==> src/rtl/qspi_access_arbiter.sv <==
// Two-port arbiter in front of the single QSPI flash master: round-robin in normal
// mode, port 1 exclusive in programmer mode, with a watchdog that aborts stuck commands.
module qspi_access_arbiter #(
  parameter int ADDR_W         = 24,
  parameter int DATA_W         = 32,
  parameter int TIMEOUT_CYCLES = 4096,
  parameter int OP_W           = 2
) (
  input  logic              clk_i,
  input  logic              reset_ni,
  input  logic              programmer_enable_i,
  input  logic              req0_valid_i,
  output logic              req0_ready_o,
  input  logic [OP_W-1:0]   req0_op_i,
  input  logic [ADDR_W-1:0] req0_addr_i,
  input  logic [DATA_W-1:0] req0_wdata_i,
  output logic              rsp0_valid_o,
  output logic              rsp0_err_o,
  input  logic              req1_valid_i,
  output logic              req1_ready_o,
  input  logic [OP_W-1:0]   req1_op_i,
  input  logic [ADDR_W-1:0] req1_addr_i,
  input  logic [DATA_W-1:0] req1_wdata_i,
  output logic              rsp1_valid_o,
  output logic              rsp1_err_o,
  output logic [DATA_W-1:0] rsp_rdata_o,
  output logic              m_valid_o,
  input  logic              m_ready_i,
  output logic [OP_W-1:0]   m_op_o,
  output logic [ADDR_W-1:0] m_addr_o,
  output logic [DATA_W-1:0] m_wdata_o,
  input  logic              m_done_i,
  input  logic [DATA_W-1:0] m_rdata_i,
  output logic              m_abort_o
);

  localparam int              CNT_W    = $clog2(TIMEOUT_CYCLES);
  localparam logic [CNT_W-1:0] CNT_LAST = CNT_W'(TIMEOUT_CYCLES - 1);

  typedef enum logic [1:0] {S_IDLE, S_ISSUE, S_WAIT, S_RESP} state_t;

  state_t           state;
  logic             owner;
  logic             last_grant;
  logic [CNT_W-1:0] cnt;

  logic elig0, elig1, grant_any, grant_sel, done_ok, time_out;

  assign elig0 = req0_valid_i & ~programmer_enable_i;
  assign elig1 = req1_valid_i;
  // NOTE: ready is combinational from the request, so it is qualified with reset_ni
  // to keep every output low while reset is held.
  assign grant_any = (state == S_IDLE) & reset_ni & (elig0 | elig1);
  assign grant_sel = (elig0 & elig1) ? ~last_grant : elig1;

  assign req0_ready_o = grant_any & ~grant_sel;
  assign req1_ready_o = grant_any & grant_sel;
  assign m_valid_o    = (state == S_ISSUE);

  // Completion takes priority over a watchdog expiry landing on the same cycle.
  assign done_ok  = (state == S_WAIT) & m_done_i;
  assign time_out = ((state == S_ISSUE) | (state == S_WAIT)) & (cnt == CNT_LAST) & ~done_ok;

  // NOTE: all state here uses non-blocking assignments so every register samples
  // the pre-edge values, independent of statement order.
  always_ff @(posedge clk_i or negedge reset_ni) begin
    if (!reset_ni) begin
      state        <= S_IDLE;
      owner        <= 1'b0;
      last_grant   <= 1'b1;
      cnt          <= '0;
      m_op_o       <= '0;
      m_addr_o     <= '0;
      m_wdata_o    <= '0;
      m_abort_o    <= 1'b0;
      rsp0_valid_o <= 1'b0;
      rsp1_valid_o <= 1'b0;
      rsp0_err_o   <= 1'b0;
      rsp1_err_o   <= 1'b0;
      rsp_rdata_o  <= '0;
    end else begin
      rsp0_valid_o <= 1'b0;
      rsp1_valid_o <= 1'b0;
      m_abort_o    <= 1'b0;

      unique case (state)
        S_IDLE: begin
          if (grant_any) begin
            owner      <= grant_sel;
            last_grant <= grant_sel;
            m_op_o     <= grant_sel ? req1_op_i    : req0_op_i;
            m_addr_o   <= grant_sel ? req1_addr_i  : req0_addr_i;
            m_wdata_o  <= grant_sel ? req1_wdata_i : req0_wdata_i;
            cnt        <= '0;
            state      <= S_ISSUE;
          end
        end
        S_ISSUE: begin
          cnt <= cnt + CNT_W'(1);
          if (time_out)       state <= S_RESP;
          else if (m_ready_i) state <= S_WAIT;
        end
        S_WAIT: begin
          cnt <= cnt + CNT_W'(1);
          if (done_ok | time_out) state <= S_RESP;
        end
        S_RESP:  state <= S_IDLE;
        default: state <= S_IDLE;
      endcase

      if (done_ok | time_out) begin
        rsp_rdata_o <= time_out ? '0 : m_rdata_i;
        m_abort_o   <= time_out;
        if (owner) begin
          rsp1_valid_o <= 1'b1;
          rsp1_err_o   <= time_out;
        end else begin
          rsp0_valid_o <= 1'b1;
          rsp0_err_o   <= time_out;
        end
      end
    end
  end

endmodule

==> config.mk <==
export PLATFORM = asap7
export DESIGN_NAME = qspi_access_arbiter
export DESIGN_NICKNAME = d
export VERILOG_FILES = /design/src/rtl/qspi_access_arbiter.sv
export SDC_FILE = /design/constraint.sdc
export NUM_CORES = 1
export LEC_CHECK = 0
export BUFFER_PORTS_ARGS = -buffer_cell BUFx2_ASAP7_75t_R
export CORE_MARGIN = 2.5
export CORE_UTILIZATION = 32
export CORNER = BC
export DETAILED_ROUTE_END_ITERATION = 8
export PLACE_DENSITY_LB_ADDON = 0.1
export SYNTH_ARGS = -nofsm -noshare
export SYNTH_HDL_FRONTEND = slang
export SYNTH_SLANG_ARGS = --single-unit
==> constraint.sdc <==
# times in ps, capacitances in fF
create_clock -name clk_i -period 480 [get_ports clk_i]
set_input_delay 24 -clock clk_i [delete_from_list [all_inputs] [get_ports clk_i]]
set_output_delay 24 -clock clk_i [all_outputs]
set_load 1 [all_outputs]
==> impl_metrics.yaml, run 1 <==
status:
  status: "completed"
floorplanning:
  core_area_um2: 265
  die_area_um2: 459
  dieWidth_um: 21.4
  start_util: 0.325
  rows: 60
  die_h_um: 21.4
  num_io_pins: 253
sta:
  setup_violations: 0
  fmax_mhz: 3220
  fin_setup_tns_ps: 0
  fin_crit_ps: 310
  tightestPinTransition_ps: 272
  hold_slack_ps: 3.26
  maxSlewViolCount: 0
  setup_ws_ps: 170
  skew_ps: 4.10
  period_share: 0.647
  relSlewSlack: 0.149
  hold_viol_final: 0
  rsz0062_at_grt: "false"
cts:
  insertion_delay_ps: 51
  cts.sinks: 111
  numCtsBuffers: 9
  postCtsSetupBuffers: 0
  clkTransAtPathRegs_ps: 24
  clock_path_buffers: 2
  root_buffer: "BUFx4"
  cts_tree: "built"
  h-tree-depth: 3
place:
  dp_slack_ps: 191
  hpwl_mm: 1.95
  gp_congestion: 0.515
  port_buffers: 252
route:
  via_per_inst: 5.81
  antenna_left: 0
  drtIter0Drc: 165
  drtPass1Iterations: 4
  vias: 7419
  remaining_drc_errors: 0
  wl_per_cell_um: 2.03
  drt_wl_total_mm: 2.59
power_and_ir_drop:
  p_int_mw: 1.07
  p_switching_uw: 607
  p_sw_frac: 0.362
  power_mw: 1.68
  comb_power_share: 0.464
  seqPwrFrac: 0.415
  power_leakage_nw: 64.0
  ir_drop_uv: 4330
  powerDensity_mw_per_mm2: 13300
  clkPwrFrac: 0.121
grt:
  grt_max_degree: 90
  globalRouteTotalUtil: 0.0657
  grt_pass1_wl_mm: 3.81
  gr-total-overflow: 0
  grt_pass1_vias: 6708
finish:
  fin_nets: 1308
  diodes: 0
  final_layout_size_suffix_gt1_frac: 0.497
  finish.utilization: 0.474
  area_growth_pct: 45.7
setup_path:
  critPathRequiredTime_ps: 518
  crit_arrival_ps: 348
  critPathMaxFanout: 34
  criticalPathCategory: "register to register"
  setup.worst_path.end_class: "register"
  crit_path_start_kind: "register"
logic_synthesis:
  synth_area_per_cell_um2: 0.135
  syn_inst: 637
  synthTopCellsByArea: "DFFASRHQNx1 (49%), OA211x2 (12%), NAND2x1 (9.7%), INVx1 (8.3%), AOI21x1 (8.3%)"
  ys_top_cells_by_count: "INVx1 (163), DFFASRHQNx1 (111), NAND2x1 (96)"
  yosysWarnings: 1
  ys_ff_latch: 111
  synth_top_cell_by_area: "DFFASRHQNx1"
  yosysMostFrequentCell: "INVx1"
  synth_top_area_frac: 0.488
  syn_area_um2: 86.2
  synth-async-reset-ratio: 1.00
  yosysUniqueCellTypes: 31
  yosysSeqAreaShare: 0.488
  yosys_most_used_dff: "DFFASRHQNx1"
worst_hold_path:
  holdCritPathClass: "primary input to register"
run:
  maxCapViolations: 0
[final cells by class]
class,count,area [um2]
clock inverters,4,0.846
clock buffers,12,1.40
multi-input cells,321,33.9
well taps,120,3.50
fillers,1496,139
inverters,165,7.28
flip-flops and latches,111,42.1
tie cells,111,4.86
repair buffers,434,31.9
[routing by layer]
metal | track usage | up-vias | wire length (um)
M7 | 0 | - | 0
M6 | 0 | 0 | 0
M5 | 0.0322 | 2 | 208
M4 | 0.0481 | 154 | 373
M3 | 0.109 | 432 | 1030
M2 | 0.140 | 3894 | 980
M1 | - | 2937 | -
[power groups by stage]
stage | Clock, mW | Combinational, mW | Sequential [mW]
2_1_floorplan | 0 | 0.501 | 0.686
3_3_place_gp | 0 | 0.742 | 0.709
3_5_place_dp | 0 | 0.744 | 0.708
4_1_cts | 0.207 | 0.790 | 0.698
5_1_grt | 0.216 | 0.832 | 0.708
6_report | 0.202 | 0.779 | 0.697
[worst max-delay path: stages (launching register included)]
cell and delay (ps):
DFFASRHQNx1 78, AND2x2 37, AND3x1 55, BUFx3 46, OA211x2 37, BUFx2 15, AOI21x1 8
[path summary, 6_finish.rpt]
kind / slack [ps] / cells after the start / endpoint / startpoint
max: 170 / 6 / m_wdata_o[2] / state[1]
min: 3 / 3 / rsp_rdata_o[27] / m_rdata_i[27]
max reg2reg: 170 / 6 / m_wdata_o[2] / state[1]
min reg2reg: 40 / 1 / m_wdata_o[14] / m_wdata_o[14]
max in group asynchronous: 395 / 3 / last_grant / reset_ni
min in group asynchronous: 11 / 3 / cnt[2] / reset_ni
[timing repair]
item	in CTS	in global routing
hold endpoints to repair	113	15
gates resized for setup	0	0
hold buffers	161	15
[registers in the layout (all words and copies together) (netlist names)]
| name | cells |
|---|---|
| m_wdata_o | 32 |
| rsp_rdata_o | 32 |
| m_addr_o | 24 |
| cnt | 12 |
| m_op_o | 2 |
| state | 2 |
| last_grant | 1 |
| m_abort_o | 1 |
| owner | 1 |
| rsp0_err_o | 1 |
| rsp0_valid_o | 1 |
| rsp1_err_o | 1 |
| rsp1_valid_o | 1 |
[cells in the final DEF, fill, tap and decap left out, types with 2 or more instances in the layout]
| master | Yosys | final |
|---|---|---|
| DFFASRHQNx1 | 111 | 111 |
| AND3x1 | 5 | 5 |
| BUFx4 | 0 | 9 |
| OR3x1 | 11 | 10 |
| OAI21x1 | 6 | 6 |
| OR2x2 | 5 | 5 |
| AND2x2 | 7 | 7 |
| OR3x2 | 1 | 2 |
| AO22x1 | 2 | 2 |
| NAND2x1 | 96 | 96 |
| BUFx6f | 3 | 2 |
| BUFx3 | 5 | 5 |
| OA21x2 | 9 | 9 |
| AOI21x1 | 61 | 61 |
| AO21x1 | 12 | 12 |
| NOR2x1 | 2 | 2 |
| INVx1 | 163 | 163 |
| OA211x2 | 92 | 92 |
| BUFx2 | 31 | 428 |
| TIEHIx1 | 1 | 111 |
| XOR2x2 | 3 | 3 |
[metrics by stage]
| stage | cells | cell area, um2 |
|---|---|---|
| after floorplan | 747 | 91.1 |
| after global placement | 1086 | 111 |
| after detailed placement | 1086 | 111 |
| after CTS | 1263 | 125 |
| after global routing | 1278 | 126 |
| final | 1278 | 126 |
[cell families (layout without fill, tap and decap cells)]
logic type	after synthesis	count (layout)	share of synthesized area
buf+inv	204	615	0.121
other cells	1	111	0.000507
flops	111	111	0.488
xor+xnor	4	4	0.00744
simple gates	133	133	0.138
compound gates	184	184	0.245
(Power assumes the default switching activity.)
==> run 2: changes to the inputs <==
- ABC_AREA: default -> 1
- clock period: 480 -> 250 ps (I/O delays scaled with it)
==> impl_metrics.yaml, run 2 <==
setup_path:
  timing.critical_path.mode_cell: "BUFx2"
  critPathMaxFanout: 20
  criticalPathCategory: "register to register"
  critPathRequiredTime_ps: 289
  r2r_start: "state[0]"
  r2r-end: "m_wdata_o[4]"
  path_cells: "AND2x2 -> AND2x6 -> NAND2x2 -> INVx4 -> BUFx3 -> AOI22x1 -> BUFx2 -> NAND2x1 -> BUFx2"
  reg2reg_slack_ps: 13
  crit_arrival_ps: 275
  crit_path_start_kind: "register"
  cp_top_family: "buffers and inverters"
  worstRegToRegCells: 9
  critPathMaxStageDelay_ps: 46
  setup.worst_path.end_class: "register"
  worst-path-buf-inv: 4
  cp_slowest_cell: "DFFASRHQNx1"
grt:
  grt_pass1_wl_mm: 3.77
  gr-total-overflow: 0
  grt_max_degree: 112
  globalRouteTotalUtil: 0.0685
  grt_pass1_vias: 6701
sta:
  skew_ps: 4.36
  fmax_mhz: 4220
  period_share: 0.947
  setup_violations: 0
  fin_crit_ps: 237
  hold_viol_final: 0
  tightestPinTransition_ps: 159
  hold_slack_ps: 5.75
  relSlewSlack: 0.504
  maxSlewViolCount: 0
  fin_setup_tns_ps: 0
  rsz0062_at_grt: "false"
logic_synthesis:
  yosysUniqueCellTypes: 35
  synth_area_per_cell_um2: 0.150
  ys_ff_latch: 111
  yosysMostFrequentCell: "INVx1"
  ys_top_cells_by_count: "INVx1 (124), NAND2x1 (112), DFFASRHQNx1 (111)"
  synthTopCellsByArea: "DFFASRHQNx1 (51%), NAND2x1 (12%), AOI22x1 (8.5%), INVx1 (6.6%), AO22x2 (5.3%)"
  yosys_most_used_dff: "DFFASRHQNx1"
  syn_inst: 549
  yosysWarnings: 1
  synth_top_area_frac: 0.512
  synth_top_cell_by_area: "DFFASRHQNx1"
  syn_area_um2: 82.3
  yosysSeqAreaShare: 0.512
  synth-async-reset-ratio: 1.00
floorplanning:
  num_io_pins: 253
  dieWidth_um: 21.0
  die_area_um2: 442
  core_area_um2: 250
  start_util: 0.329
  rows: 58
  die_h_um: 21.0
power_and_ir_drop:
  power_leakage_nw: 69.8
  power_mw: 3.73
  ir_drop_uv: 8500
  powerDensity_mw_per_mm2: 26100
cts:
  insertion_delay_ps: 51
  clkTransAtPathRegs_ps: 28
  root_buffer: "BUFx4"
  numCtsBuffers: 9
  cts_tree: "built"
  cts.sinks: 111
  clock_path_buffers: 2
  h-tree-depth: 3
status:
  status: "completed"
route:
  drt_wl_total_mm: 2.75
  drtPass1Iterations: 4
  vias: 8147
  wl_per_cell_um: 1.86
  via_per_inst: 5.50
  antenna_left: 0
  remaining_drc_errors: 0
  drtIter0Drc: 113
worst_hold_path:
  holdCritPathClass: "primary input to register"
  holdPathStages: 5
  hold_end: "rsp_rdata_o[18]"
  hold_path_startpoint: "m_rdata_i[18]"
finish:
  final_layout_size_suffix_gt1_frac: 0.577
  fin_nets: 1515
  reg_top3: "m_wdata_o (32), rsp_rdata_o (32), m_addr_o (24)"
  final_common_cell: "BUFx2"
  area_growth_pct: 74.0
  diodes: 0
  mostFrequentLayoutCells: "BUFx2 (700), INVx1 (124), NAND2x1 (112), DFFASRHQNx1 (111), TIEHIx1 (111)"
place:
  port_buffers: 252
  hpwl_mm: 1.97
  gp_congestion: 0.536
run:
  maxCapViolations: 0
run 2: cells by family (layout without fill, tap and decap cells):
logic type	count (synthesis)	in the layout	share of synthesized area
other	1	111	0.000532
flip-flops	111	111	0.512
AO/OA/AOI/OAI	125	125	0.205
AND/OR/NAND/NOR	157	157	0.178
buffers and inverters	153	859	0.101
XOR/XNOR	2	2	0.00390
run 2: repair_timing:
item | 4_1_cts | 5_1_grt
pin swaps | 1 | 0
hold buffers | 211 | 236
endpoints found under the hold margin | 138 | 131
setup buffers | 1 | 0
endpoints found under the setup margin | 1 | 1
gates resized for setup | 1 | 2
run 2: final cells by class:
cell class,count,area [um2]
Tap cell,116,3.38
Multi-Input combinational cell,284,31.9
Sequential cell,111,42.1
Fill cell,1418,107
Timing Repair Buffer,714,52.7
Clock buffer,13,1.69
Clock inverter,3,0.744
Inverter,129,5.79
Tie cell,111,4.86
run 2: per-layer routing:
metal / vias to the layer above / share of wire / routed length, um / track usage
M1: 3231 / - / - / -
M2: 4308 / 0.36 / 979 / 0.138
M3: 491 / 0.42 / 1160 / 0.118
M4: 117 / 0.15 / 414 / 0.0505
M5: 0 / 0.070 / 192 / 0.0352
M6: 0 / 0 / 0 / 0
M7: - / 0 / 0 / 0
run 2: worst max path at each step:
stage,startpoint,to,slack [ps],cells after the start
5_1_grt,state[1],req0_ready_o,3,5
2_1_floorplan,state[1],rsp_rdata_o[10],56,6
4_1_cts,state[1],req0_ready_o,0.4,6
3_3_place_gp,state[0],m_wdata_o[15],24,7
6_report,state[0],m_wdata_o[4],13,9
3_5_place_dp,state[0],m_addr_o[15],23,7
run 2: worst reg2reg max path: stages (launching register included):
cell	delay, ps
DFFASRHQNx1	46
AND2x2	24
AND2x6	30
NAND2x2	14
INVx4	20
BUFx3	42
AOI22x1	11
BUFx2	19
NAND2x1	7
BUFx2	14
run 2: power breakdown:
| part | switching, mW | internal (mW) | leakage [nW] |
|---|---|---|---|
| logic | 0.991 | 1.15 | 55.7 |
| registers | 0.124 | 1.04 | 12.4 |
| clock network | 0.237 | 0.184 | 1.68 |
| total | 1.35 | 2.38 | 69.8 |
run 2: metrics by stage:
step	util	instance area (um2)	cells	setup WS, ps
floorplan	-	87.1	659	55.6
detailed placement	0.432	108	1018	22.9
global placement	0.432	108	1018	23.8
CTS	0.503	126	1246	0.369
global route	0.572	143	1481	2.87
finish	0.572	143	1481	13.2
==> run 3: changes to the inputs <==
- REMOVE_ABC_BUFFERS: default -> 1
- clock period: 250 -> 241 ps (I/O delays scaled with it)
==> impl_metrics.yaml, run 3 (same netlist as run 2, synthesis figures left out) <==
finish:
  reg_top3: "m_wdata_o (32), rsp_rdata_o (32), m_addr_o (24)"
  final_common_cell: "BUFx2"
  diodes: 0
  final_area_um2: 144
  fin_nets: 1526
  area_growth_pct: 75.0
  fill_cells: 1356
  mostFrequentLayoutCells: "BUFx2 (708), INVx1 (124), NAND2x1 (112), DFFASRHQNx1 (111), TIEHIx1 (111)"
  final_layout_size_suffix_gt1_frac: 0.580
  finish.utilization: 0.575
cts:
  cts_tree: "built"
  root_buffer: "BUFx4"
  clkTransAtPathRegs_ps: 25
  numCtsBuffers: 9
  clock_path_buffers: 2
  insertion_delay_ps: 53
  cts.sinks: 111
  h-tree-depth: 3
power_and_ir_drop:
  power_leakage_nw: 72.7
  powerDensity_mw_per_mm2: 25700
  ir_drop_uv: 7560
setup_path:
  reg2reg_slack_ps: 10
  critPathRequiredTime_ps: 280
  crit_arrival_ps: 270
  r2r-end: "m_addr_o[12]"
  crit_path_start_kind: "register"
  worstRegToRegCells: 8
  setup.worst_path.end_class: "register"
  critPathMaxFanout: 23
  criticalPathCategory: "register to register"
  r2r_start: "state[0]"
floorplanning:
  die_h_um: 21.0
  num_io_pins: 253
  core_area_um2: 250
  start_util: 0.329
  rows: 58
  die_area_um2: 442
  dieWidth_um: 21.0
status:
  status: "completed"
worst_hold_path:
  holdCritPathClass: "primary input to async pin"
sta:
  setup_ws_ps: 9.71
  maxSlewViolCount: 0
  tightestPinTransition_ps: 204
  period_share: 0.960
  hold_viol_final: 0
  fmax_mhz: 4320
  relSlewSlack: 0.362
  hold_slack_ps: 2.14
  rsz0062_at_grt: "false"
  fin_crit_ps: 231
  skew_ps: 5.51
  setup_violations: 0
grt:
  m3_usage: 0.118
  grt_max_degree: 112
  gr-total-overflow: 0
  grt_busiest_layer: "M2"
  grt_pass1_wl_mm: 3.82
  grtUsagem2: 0.139
  grt_pass1_vias: 6736
  use_m4: 0.0558
  globalRouteTotalUtil: 0.0696
route:
  drt-m2-wl_um: 931
  drt_wl_total_mm: 2.78
  via_per_inst: 5.56
  vias: 8300
  dr_wl_m3_mm: 1.19
  drtIter0Drc: 105
  remaining_drc_errors: 0
  drtPass1Iterations: 4
  wl_per_cell_um: 1.86
  antenna_left: 0
  wl_m4_um: 454
run:
  maxCapViolations: 0
place:
  dp_slack_ps: 16.0
  place_area_um2: 108
  hpwl_mm: 1.96
  port_buffers: 252
  gp_congestion: 0.533
## run 3: cell count changes in the layout (fill, tap and decap cells not counted)
cell,delta
BUFx12,-3
BUFx12f,+1
BUFx8,+1
BUFx6f,-1
INVx3,+3
CKINVDCx6p67,+1
INVx4,+1
BUFx3,+2
BUFx2,+8
INVx5,-1
INVx2,-1
## run 3: worst max path at each step
stage	from	end	slack [ps]	depth (start not counted)
6_report	state[0]	m_addr_o[12]	10	8
5_1_grt	state[0]	req0_ready_o	3	6
3_5_place_dp	state[0]	m_addr_o[2]	16	7
2_1_floorplan	state[0]	m_addr_o[10]	-22	6
4_1_cts	state[0]	m_addr_o[21]	10	8
3_3_place_gp	state[0]	m_addr_o[2]	18	7
## run 3: worst max-delay path, cell delays in order, from the launching register on
cell and delay (ps):
DFFASRHQNx1 45, AND2x2 23, AND2x6 21, BUFx3 23, INVx3 20, BUFx6f 25, AOI22x1 17, BUFx2 18
NAND2x1 7
## run 3: stage by stage
stage          total power [mW]  setup TNS [ps]  std cells
6_report                   3.71               0       1492
3_5_place_dp               2.88               0       1017
2_1_floorplan              2.32           -1218        635
3_3_place_gp               2.87               0       1017
4_1_cts                    3.55               0       1245
5_1_grt                    3.87               0       1492
## run 3: power breakdown
| group | leakage [nW] | total, mW | switching (mW) | internal, mW |
|---|---|---|---|---|
| clock | 1.32 | 0.389 | 0.259 | 0.130 |
| sequential | 12.4 | 1.21 | 0.129 | 1.08 |
| combinational | 59.0 | 2.11 | 1.01 | 1.10 |
| total | 72.7 | 3.71 | 1.40 | 2.31 |
## run 3: cell type report
type | instances | area [um2] | share of cell area
inverters | 129 | 5.79 | 0.0402
well taps | 116 | 3.38 | 0.0235
tie cells | 111 | 4.86 | 0.0337
clock inverters | 6 | 1.24 | 0.00861
clock buffers | 10 | 1.09 | 0.00759
flip-flops and latches | 111 | 42.1 | 0.292
multi-input cells | 284 | 31.9 | 0.221
repair buffers | 725 | 53.7 | 0.373
## run 3: repair_timing
action / 4_1_cts / 5_1_grt
setup endpoints to repair: 1 / 1
setup buffers: 3 / 0
gates resized for setup: 4 / 1
gates cloned: 0 / 0
pin swaps: 2 / 0
endpoints found under the hold margin: 170 / 145
hold buffers: 209 / 247
## run 3: metal layers
metal	part of all wire	vias to the layer above
M1	-	3253
M2	0.34	4355
M3	0.43	552
M4	0.16	136
M5	0.070	4
M6	0.0014	0
M7	0	-
